## src/rtl/int_ctrl_pkg.sv

```systemverilog
// int_ctrl_pkg: shared definitions for the interrupt controller.
//   - default source count and acknowledge timeout
//   - counter width for the wait and timeout counters
//   - vector width helper and the controller state enum
package int_ctrl_pkg;

  localparam int N_SRC_DEF       = 4;
  localparam int ACK_TIMEOUT_DEF = 255;
  localparam int CNT_W           = 8;

  // A single-source build still needs a 1-bit vector port.
  function automatic int vec_width(input int n);
    return (n > 1) ? $clog2(n) : 1;
  endfunction

  localparam int VEC_W_DEF = vec_width(N_SRC_DEF);

  typedef enum logic [1:0] {
    ST_IDLE    = 2'd0,
    ST_REQ     = 2'd1,
    ST_SERVICE = 2'd2
  } state_t;

endpackage

```

## src/rtl/int_ctrl_if.sv

```systemverilog
// int_ctrl_if: bundle between the interrupt controller and the processor side.
//   irq_in      external interrupt lines (async, rising-edge triggered)
//   mask_we     mask register write strobe
//   mask_wdata  new mask value, 1 = source masked
//   int_ack     processor has taken the interrupt
//   int_done    processor retired its return-from-interrupt
//   interrupt   registered interrupt request
//   int_vec     index of the source being requested or serviced
//   busy        controller is in REQ or SERVICE
//   pending     pending-event register
//   timeout_cnt saturating count of abandoned requests
// slave modport is the controller, master modport the processor/stimulus side.
interface int_ctrl_if
  import int_ctrl_pkg::*;
#(
  parameter int N_SRC = N_SRC_DEF,
  parameter int VEC_W = vec_width(N_SRC)
) ();

  logic [N_SRC-1:0] irq_in;
  logic             mask_we;
  logic [N_SRC-1:0] mask_wdata;
  logic             int_ack;
  logic             int_done;
  logic             interrupt;
  logic [VEC_W-1:0] int_vec;
  logic             busy;
  logic [N_SRC-1:0] pending;
  logic [CNT_W-1:0] timeout_cnt;

  modport master (
    output irq_in, mask_we, mask_wdata, int_ack, int_done,
    input  interrupt, int_vec, busy, pending, timeout_cnt
  );

  modport slave (
    input  irq_in, mask_we, mask_wdata, int_ack, int_done,
    output interrupt, int_vec, busy, pending, timeout_cnt
  );

endinterface

```

## src/rtl/irq_sync_edge.sv

```systemverilog
// irq_sync_edge: one interrupt line through a 2-flop synchronizer plus a
// previous-value flop; rise pulses for one cycle on a synchronized 0->1.
//   clk, rst  clock and async active-low reset
//   arm       enables edge reporting once the chain holds post-reset samples
//   irq       raw asynchronous interrupt line
//   rise      single-cycle rising-edge indication
module irq_sync_edge (
  input  logic clk,
  input  logic rst,
  input  logic arm,
  input  logic irq,
  output logic rise
);

  logic sync1;
  logic sync2;
  logic prev;

  always_ff @(posedge clk or negedge rst) begin
    if (!rst) begin
      sync1 <= 1'b0;
      sync2 <= 1'b0;
      prev  <= 1'b0;
    end else begin
      sync1 <= irq;
      sync2 <= sync1;
      prev  <= sync2;
    end
  end

  assign rise = arm & sync2 & ~prev;

endmodule

```

## src/rtl/int_ctrl.sv

```systemverilog
// int_ctrl: single-level interrupt controller with lowest-index priority,
// per-source mask, acknowledge timeout and a saturating timeout counter.
//   clk   single clock, rising edge
//   rst   asynchronous active-low reset
//   bus   int_ctrl_if.slave (irq lines, mask write, ack/done handshake,
//         interrupt/int_vec/busy/pending/timeout_cnt status)
//
// state   | meaning
// --------+--------------------------------------------------------
// IDLE    | waiting for an unmasked pending source
// REQ     | interrupt asserted, waiting up to ACK_TIMEOUT for int_ack
// SERVICE | handler running, waiting for int_done
module int_ctrl
  import int_ctrl_pkg::*;
#(
  parameter int N_SRC       = N_SRC_DEF,
  parameter int ACK_TIMEOUT = ACK_TIMEOUT_DEF
) (
  input logic        clk,
  input logic        rst,
  int_ctrl_if.slave  bus
);

  localparam int               VEC_W     = vec_width(N_SRC);
  localparam logic [CNT_W-1:0] WAIT_LAST = CNT_W'(ACK_TIMEOUT - 1);
  localparam logic [CNT_W-1:0] CNT_MAX   = '1;

  state_t           state_q, state_d;
  logic [VEC_W-1:0] vec_q, vec_d;
  logic [CNT_W-1:0] wait_q, wait_d;
  logic [CNT_W-1:0] tcnt_q, tcnt_d;
  logic [N_SRC-1:0] pending_q, pending_d;
  logic [N_SRC-1:0] mask_q, mask_d;
  logic [N_SRC-1:0] clr;
  logic [N_SRC-1:0] rise;
  logic [N_SRC-1:0] req;
  logic [VEC_W-1:0] low_idx;
  logic [1:0]       prime_q;
  logic             arm;

  // A line already high when reset releases would otherwise look like a
  // fresh edge once sync2 fills while prev is still 0. Edge reporting is
  // held off until prev carries a post-reset sample.
  assign arm = (prime_q == 2'd3);

  always_ff @(posedge clk or negedge rst) begin
    if (!rst) begin
      prime_q <= 2'd0;
    end else if (prime_q != 2'd3) begin
      prime_q <= prime_q + 2'd1;
    end
  end

  for (genvar i = 0; i < N_SRC; i++) begin : g_sync
    irq_sync_edge u_sync (
      .clk  (clk),
      .rst  (rst),
      .arm  (arm),
      .irq  (bus.irq_in[i]),
      .rise (rise[i])
    );
  end

  assign req = pending_q & ~mask_q;

  always_comb begin
    low_idx = '0;
    for (int i = N_SRC - 1; i >= 0; i--) begin
      if (req[i]) low_idx = VEC_W'(i);
    end
  end

  always_ff @(posedge clk or negedge rst) begin
    if (!rst) begin
      state_q   <= ST_IDLE;
      vec_q     <= '0;
      wait_q    <= '0;
      tcnt_q    <= '0;
      pending_q <= '0;
      mask_q    <= '1;
    end else begin
      state_q   <= state_d;
      vec_q     <= vec_d;
      wait_q    <= wait_d;
      tcnt_q    <= tcnt_d;
      pending_q <= pending_d;
      mask_q    <= mask_d;
    end
  end

  always_comb begin
    state_d = state_q;
    vec_d   = vec_q;
    wait_d  = wait_q;
    tcnt_d  = tcnt_q;
    clr     = '0;
    mask_d  = bus.mask_we ? bus.mask_wdata : mask_q;

    unique case (state_q)
      ST_IDLE: begin
        if (req != '0) begin
          vec_d   = low_idx;
          wait_d  = '0;
          state_d = ST_REQ;
        end
      end
      ST_REQ: begin
        // Acknowledge beats a timeout landing in the same cycle.
        if (bus.int_ack) begin
          clr     = N_SRC'(1) << vec_q;
          state_d = ST_SERVICE;
        end else if (wait_q == WAIT_LAST) begin
          if (tcnt_q != CNT_MAX) tcnt_d = tcnt_q + 1'b1;
          state_d = ST_IDLE;
        end else begin
          wait_d = wait_q + 1'b1;
        end
      end
      ST_SERVICE: begin
        if (bus.int_done) state_d = ST_IDLE;
      end
      default: state_d = ST_IDLE;
    endcase

    // A new edge on the bit being acknowledged survives the clear.
    pending_d = (pending_q & ~clr) | rise;
  end

  assign bus.interrupt   = (state_q == ST_REQ);
  assign bus.busy        = (state_q != ST_IDLE);
  assign bus.int_vec     = vec_q;
  assign bus.pending     = pending_q;
  assign bus.timeout_cnt = tcnt_q;

endmodule

```

## src/flat_wrapper.sv

```systemverilog
// flat-port wrapper written by rule: the top's interface ports become plain ports
module int_ctrl_flat import int_ctrl_pkg::*;
#(
  parameter int N_SRC       = N_SRC_DEF,
  parameter int ACK_TIMEOUT = ACK_TIMEOUT_DEF
)
  (clk, rst, bus_irq_in, bus_mask_we, bus_mask_wdata, bus_int_ack, bus_int_done, bus_interrupt, bus_int_vec, bus_busy, bus_pending, bus_timeout_cnt);
  int_ctrl_if #(.N_SRC(N_SRC)) bus_i ();
  input logic clk;
  input logic rst;
  input wire logic [$bits(bus_i.irq_in)-1:0] bus_irq_in;
  input wire logic [$bits(bus_i.mask_we)-1:0] bus_mask_we;
  input wire logic [$bits(bus_i.mask_wdata)-1:0] bus_mask_wdata;
  input wire logic [$bits(bus_i.int_ack)-1:0] bus_int_ack;
  input wire logic [$bits(bus_i.int_done)-1:0] bus_int_done;
  output wire logic [$bits(bus_i.interrupt)-1:0] bus_interrupt;
  output wire logic [$bits(bus_i.int_vec)-1:0] bus_int_vec;
  output wire logic [$bits(bus_i.busy)-1:0] bus_busy;
  output wire logic [$bits(bus_i.pending)-1:0] bus_pending;
  output wire logic [$bits(bus_i.timeout_cnt)-1:0] bus_timeout_cnt;
  assign bus_i.irq_in = bus_irq_in;
  assign bus_i.mask_we = bus_mask_we;
  assign bus_i.mask_wdata = bus_mask_wdata;
  assign bus_i.int_ack = bus_int_ack;
  assign bus_i.int_done = bus_int_done;
  assign bus_interrupt = bus_i.interrupt;
  assign bus_int_vec = bus_i.int_vec;
  assign bus_busy = bus_i.busy;
  assign bus_pending = bus_i.pending;
  assign bus_timeout_cnt = bus_i.timeout_cnt;
  int_ctrl #(.N_SRC(N_SRC), .ACK_TIMEOUT(ACK_TIMEOUT)) u_core (.clk(clk), .rst(rst), .bus(bus_i));
endmodule
```

## config.mk

```make
export PLATFORM = asap7
export DESIGN_NAME = int_ctrl_flat
export DESIGN_NICKNAME = d
export VERILOG_FILES = /design/src/rtl/int_ctrl_pkg.sv /design/src/rtl/int_ctrl_if.sv /design/src/rtl/irq_sync_edge.sv /design/src/rtl/int_ctrl.sv /design/src/flat_wrapper.sv
export SDC_FILE = /design/constraint.sdc
export NUM_CORES = 1
export LEC_CHECK = 0
export BUFFER_PORTS_ARGS = -buffer_cell BUFx2_ASAP7_75t_R
export CORE_ASPECT_RATIO = 1.5
export CORE_MARGIN = 1
export CORE_UTILIZATION = 57
export CORNER = TC
export DETAILED_ROUTE_END_ITERATION = 8
export GPL_TIMING_DRIVEN = 0
export PLACE_DENSITY = 0.88
export REMOVE_ABC_BUFFERS = 1
export SYNTH_ARGS = -nofsm -noshare
export SYNTH_HDL_FRONTEND = slang
export SYNTH_SLANG_ARGS = --single-unit
export TNS_END_PERCENT = 10
```

## constraint.sdc

```tcl
# times in ps, capacitances in fF
create_clock -name clk -period 310 [get_ports clk]
set_input_delay 31 -clock clk [delete_from_list [all_inputs] [get_ports clk]]
set_output_delay 31 -clock clk [all_outputs]
set_load 3 [all_outputs]
```

==> results of run 1 <==
==> critical path: stages, from the launching register on <==
cell	delay, ps
DFFASRHQNx1	76
OR4x1	41
OR5x1	59
OR3x2	49
OR3x1	40
XNOR2x1	15
==> final timing paths <==
path                                                               from                                 endpoint  slack, ps  cells past startpoint
worst max-delay path                       u_core.wait_q[5]$_DFFE_PN0P_    u_core.bus.timeout_cnt[5]$_DFFE_PN0P_         11                      5
worst min-delay path                                                rst    u_core.bus.timeout_cnt[6]$_DFFE_PN0P_          2                      1
worst max register to register             u_core.wait_q[5]$_DFFE_PN0P_    u_core.bus.timeout_cnt[5]$_DFFE_PN0P_         11                      5
worst min register to register  u_core.g_sync[0].u_sync.sync2$_DFF_PN0_   u_core.g_sync[0].u_sync.prev$_DFF_PN0_         43                      1
max in group asynchronous                                           rst             u_core.mask_q[3]$_DFFE_PN1P_        220                      1
min in group clk                                          bus_irq_in[2]  u_core.g_sync[2].u_sync.sync1$_DFF_PN0_          3                      3
==> through the flow <==
step	instance area (µm²)	total power, W	hold WS (ps)
after floorplan	28.4	0.000320	4.33
after global placement	32.2	0.000355	36.4
after detailed placement	32.2	0.000359	36.5
after CTS	33.7	0.000432	2.24
after global routing	33.8	0.000450	0.674
final	33.8	0.000434	2.26
==> area by class of cell <==
type,count,area [µm²]
Fill cell,219,11.2
Multi-Input combinational cell,88,9.33
Tap cell,60,1.75
Inverter,30,1.31
Clock inverter,2,0.160
Clock buffer,6,0.437
Sequential cell,42,15.9
Timing Repair Buffer,42,3.08
Tie cell,42,1.84
==> logic make-up (layout without fill, tap and decap cells) <==
kind of cell	Yosys count	after routing	share of synthesized area, %
other cells	1	42	0.163
compound gates	33	33	13.8
flops	42	42	59.2
simple gates	51	51	18.4
xor+xnor	4	4	2.44
buf+inv	34	80	5.96
==> Yosys cell counts <==
master	n	area, µm²
AND2x2	1	0.0875
AO32x1	5	0.583
INVx1	30	1.31
TIEHIx1	1	0.0437
AND4x1	1	0.102
NOR2x1	10	0.875
AO21x1	7	0.612
NOR3x1	1	0.160
OR5x1	3	0.350
XNOR2x1	1	0.175
OR2x2	3	0.262
OR4x1	7	0.714
NAND3x1	2	0.321
OAI22x1	1	0.146
DFFASRHQNx1	42	15.9
AOI21x1	5	0.583
NAND2x1	10	0.875
OAI21x1	6	0.700
OA21x2	5	0.510
BUFx2	4	0.292
XNOR2x2	3	0.481
NAND2x2	1	0.146
OR3x1	11	0.962
OR3x2	1	0.102
AOI22x1	4	0.583
==> power breakdown <==
part,internal [W],total (W),switching (W)
registers,0.000166,0.000194,0.0000275
logic,0.0000627,0.000165,0.000103
clock network,0.0000225,0.0000748,0.0000522
total,0.000251,0.000434,0.000182
==> layer usage <==
| metal | part of all wire [%] | vias up | track usage, % |
|---|---|---|---|
| M1 | - | 676 | - |
| M2 | 32 | 964 | 14.0 |
| M3 | 53 | 87 | 14.6 |
| M4 | 9.6 | 18 | 2.65 |
| M5 | 4.1 | 0 | 2.70 |
| M6 | 0 | 0 | 0 |
| M7 | 0 | - | 0 |
==> sequential cells by signal (all words and copies together) (netlist names) <==
name / flops
u_core.g_sync.u_sync.sync2: 4
u_core.mask_q: 4
u_core.bus.int_vec: 2
u_core.state_q: 2
u_core.prime_q: 2
u_core.wait_q: 8
u_core.g_sync.u_sync.prev: 4
u_core.g_sync.u_sync.sync1: 4
u_core.bus.pending: 4
u_core.bus.timeout_cnt: 8
==> placed cells by master, fill, tap and decap left out <==
cell type / instances
NOR2x1: 10
OAI22x1: 1
OR5x1: 3
BUFx2: 47
INVx1: 30
AND2x2: 1
NAND2x1: 10
AOI22x1: 4
NOR3x1: 1
DFFASRHQNx1: 42
XNOR2x1: 1
AND4x1: 1
NAND2x2: 1
TIEHIx1: 42
INVx4: 1
XNOR2x2: 3
AO32x1: 5
OR2x2: 3
OR3x2: 1
INVx3: 1
OAI21x1: 6
NAND3x1: 2
OR4x1: 7
OR3x1: 11
AO21x1: 7
AOI21x1: 5
OA21x2: 5
BUFx3: 1
==> timing repair <==
item | 4_1_cts | 5_1_grt
endpoints found under the setup margin | 0 | 1
setup buffers | 0 | 1
hold endpoints to repair | 9 | 0
hold buffers | 13 | 0
==> flow_summary.ini, run 1 <==
[critical_path]
endpoint_kind = flop
cp_max_fo = 5
path_class = flop to flop
start_kind = flop
crit_arrival_ps = 335
crit_required_ps = 346

[power]
vdd_drop_max_mv = 6.70
p_per_area_mw_per_mm2 = 12800
leakagePower_nw = 19.7

[timing]
slew_viol_final = 0
max_freq_mhz = 3350
min_period_ps = 299
hold_viol = 0
worst_clock_skew_ps = 5.53
fin_tns_setup_ps = 0
rsz0062_at_grt = no
period_share_pct = 96.4
slew_headroom_pct = 40.5
setup-violations-final = 0
finalWorstSetupSlack_ps = 11.3
worst_pin_slew_ps = 190

[final_layout]
final_util_pct = 75.1
num_antenna_cells = 0
nets = 264
synthToLayoutAreaGrowth_pct = 25.7
drive_gt1_share_pct = 25.4
stdcell_count = 312

[clocking]
cts_sinks = 42
clk_latency_ps = 55
cts_made_buffers = 5
cts_root_buf = BUFx2
cts_tree = done
clkSlewWorstSetupHoldPaths_ps = 37
h-tree-depth = 2
post_cts_resized = 0
cts_buffer_depth = 2

[logic_synthesis]
syn_avg_cell_area_um2 = 0.163
syn_area_um2 = 26.9
yosys_warnings = 1
synth.distinct_cells = 25
synth_seq_cells = 42
netlist_instances = 165
yosysSeqAreaShare_pct = 59.2

[route]
wl_m4_um = 40
antenna_left = 0
num_vias = 1745
drt-total-wl_um = 415
drc = 0
wl_m3_um = 222
wl_per_cell_um = 1.33
m2Wirelength_um = 134
dr.pass1.iters = 4
vias_per_cell = 5.59
drt_iter0_drc = 100

[floorplan]
coreArea_um2 = 45.1
ios = 29
die-area_um2 = 79.2
core.rowCount = 30
chipWidth_um = 7.61
fp.dieH_um = 10.4
initial_core_util_pct = 59.7

[place]
gp_congestion = 0.512
io_buffers = 28
hpwl_um = 301
pre_cts_ws_ps = 7.07
dp_cells = 290

[global_route]
grt_max_degree = 43
grt-ovfl-total = 0
grt_pass1_wl_um = 722
grt_pass1_vias = 1726
grt_usage_pct = 6.91

[status]
status = finished, final reports clean

[min_path]
worstHoldPathType = input pin to async pin

[run]
cap_violations = 0
Note: power is estimated with default switching activity, not from simulation.
==> run 2, diff against run 1 <==
CELL_PAD_IN_SITES_DETAIL_PLACEMENT = 1   (was default)
CELL_PAD_IN_SITES_GLOBAL_PLACEMENT = 1   (was default)
CORE_UTILIZATION = 47   (was 57)
==> flow_summary.ini, run 2 (synthesis gave the netlist of run 1 again) <==
[global_route]
grt_pass1_wl_um = 795
grt_max_degree = 43
grt-ovfl-total = 0
grt_pass1_vias = 1800
m3_usage_pct = 16.0
use_m4_pct = 2.03
use_m2_pct = 12.8
top_usage_layer = M3
grt_usage_pct = 6.88

[floorplan]
chipWidth_um = 8.18
core.rowCount = 34
initial_core_util_pct = 48.0
fp.dieH_um = 11.3
ios = 29
coreArea_um2 = 56.0
die-area_um2 = 92.1

[run]
cap_violations = 0

[critical_path]
slowest_delay_ps = 77
cp_max_fo = 5
start_kind = flop
startpoint = u_core.wait_q[6]$_DFFE_PN0P_
path_class = flop to flop
endpoint_kind = flop
critPathSlowestCell = DFFASRHQNx1
crit_arrival_ps = 336
crit_family = simple AND/OR/NAND/NOR gates
reg2reg_slack_ps = 12
r2r-start = u_core.wait_q[6]$_DFFE_PN0P_
cp_num_buf_inv = 0
r2r_end = u_core.bus.timeout_cnt[5]$_DFFE_PN0P_
path_cells = OR4x1 > OR5x1 > OR3x2 > OR3x1 > XNOR2x1
crit_required_ps = 348
reg2regPathDepth = 5

[route]
drt-total-wl_um = 488
drt_iter0_drc = 33
vias_per_cell = 5.43
drc = 0
dr.pass1.iters = 2
wl_per_cell_um = 1.50
num_vias = 1770
antenna_left = 0

[final_layout]
nets = 270
fillCellCount = 427
synthToLayoutAreaGrowth_pct = 29.2
num_antenna_cells = 0
drive_gt1_share_pct = 27.1
final_cell_mix = BUFx2, DFFASRHQNx1, TIEHIx1
final_common_cell = BUFx2
stdcell_count = 326

[timing]
period_share_pct = 96.2
whs_ps = 5.37
rsz0062_at_grt = no
slew_viol_final = 0
worst_clock_skew_ps = 6.53
worst_pin_slew_ps = 187
fin_tns_setup_ps = 0
min_period_ps = 298
max_freq_mhz = 3350
setup-violations-final = 0
slew_headroom_pct = 41.5
hold_viol = 0

[clocking]
cts_sinks = 42
post_cts_resized = 0
cts_made_buffers = 5
cts_root_buf = BUFx2
clk_latency_ps = 56
cts_tree = done
clkSlewWorstSetupHoldPaths_ps = 42
cts_buffer_depth = 2
h-tree-depth = 2

[place]
dp_cells = 298
gp_congestion = 0.507
io_buffers = 28
hpwl_um = 356

[power]
finalPower_w = 0.000442
p_per_area_mw_per_mm2 = 12700
vdd_drop_max_mv = 2.93
leakagePower_nw = 20.2

[status]
status = finished, final reports clean

[min_path]
worstHoldPathType = input pin to async pin
==> run 2: cell types whose count changed in the layout (fill, tap and decap cells not counted) <==
cell and delta:
INVx3 -1, INVx4 +1, CKINVDCx5p33 +1, BUFx2 +5
==> run 2: cell type report <==
cell class,instances,area (µm²),share of cell area (%)
Clock buffer,5,0.365,1.05
Clock inverter,3,0.496,1.43
Inverter,30,1.31,3.78
Multi-Input combinational cell,88,9.33,26.8
Sequential cell,42,15.9,45.8
Tap cell,68,1.98,5.70
Tie cell,42,1.84,5.29
Timing Repair Buffer,48,3.51,10.1
==> run 2: power by group <==
part           leakage, nW  switching (W)  internal (W)
clock                0.688      0.0000575     0.0000222
sequential            7.38      0.0000285      0.000166
combinational         12.1       0.000104     0.0000638
total                 20.2       0.000190      0.000252
==> run 2: metrics by stage <==
step           cell area, µm²  setup slack [ps]  utilization, %
2_1_floorplan            28.4              19.3               -
3_3_place_gp             32.4              11.5            57.9
3_5_place_dp             32.4              6.79            57.9
4_1_cts                  34.6              3.34            61.8
5_1_grt                  34.8              1.74            62.1
6_report                 34.8              11.9            62.1
==> run 2: repair_timing <==
action | 4_1_cts | 5_1_grt
setup buffers | 0 | 1
hold buffers | 18 | 1
endpoints found under the setup margin | 0 | 3
endpoints found under the hold margin | 9 | 3
==> run 2: worst register-to-register path, stage delays in order (launching register included) <==
cell and delay [ps]:
DFFASRHQNx1 77, OR4x1 42, OR5x1 58, OR3x2 50, OR3x1 41, XNOR2x1 15
==> run 2: worst max-delay path by stage <==
stage / end / slack (ps) / cells after the start
after floorplan: u_core.bus.timeout_cnt[5]$_DFFE_PN0P_ / 19 / 5
after global placement: u_core.bus.timeout_cnt[5]$_DFFE_PN0P_ / 11 / 5
after detailed placement: u_core.bus.timeout_cnt[5]$_DFFE_PN0P_ / 7 / 5
after CTS: u_core.bus.timeout_cnt[5]$_DFFE_PN0P_ / 3 / 5
after global routing: u_core.bus.timeout_cnt[5]$_DFFE_PN0P_ / 2 / 5
final: u_core.bus.timeout_cnt[5]$_DFFE_PN0P_ / 12 / 5
==> run 2: layer usage <==
metal	up-vias	part of all wire (%)	wire [µm]
M1	687	-	-
M2	980	33	163
M3	85	55	266
M4	18	7.6	37
M5	0	4.1	20
M6	0	0	0
M7	-	0	0
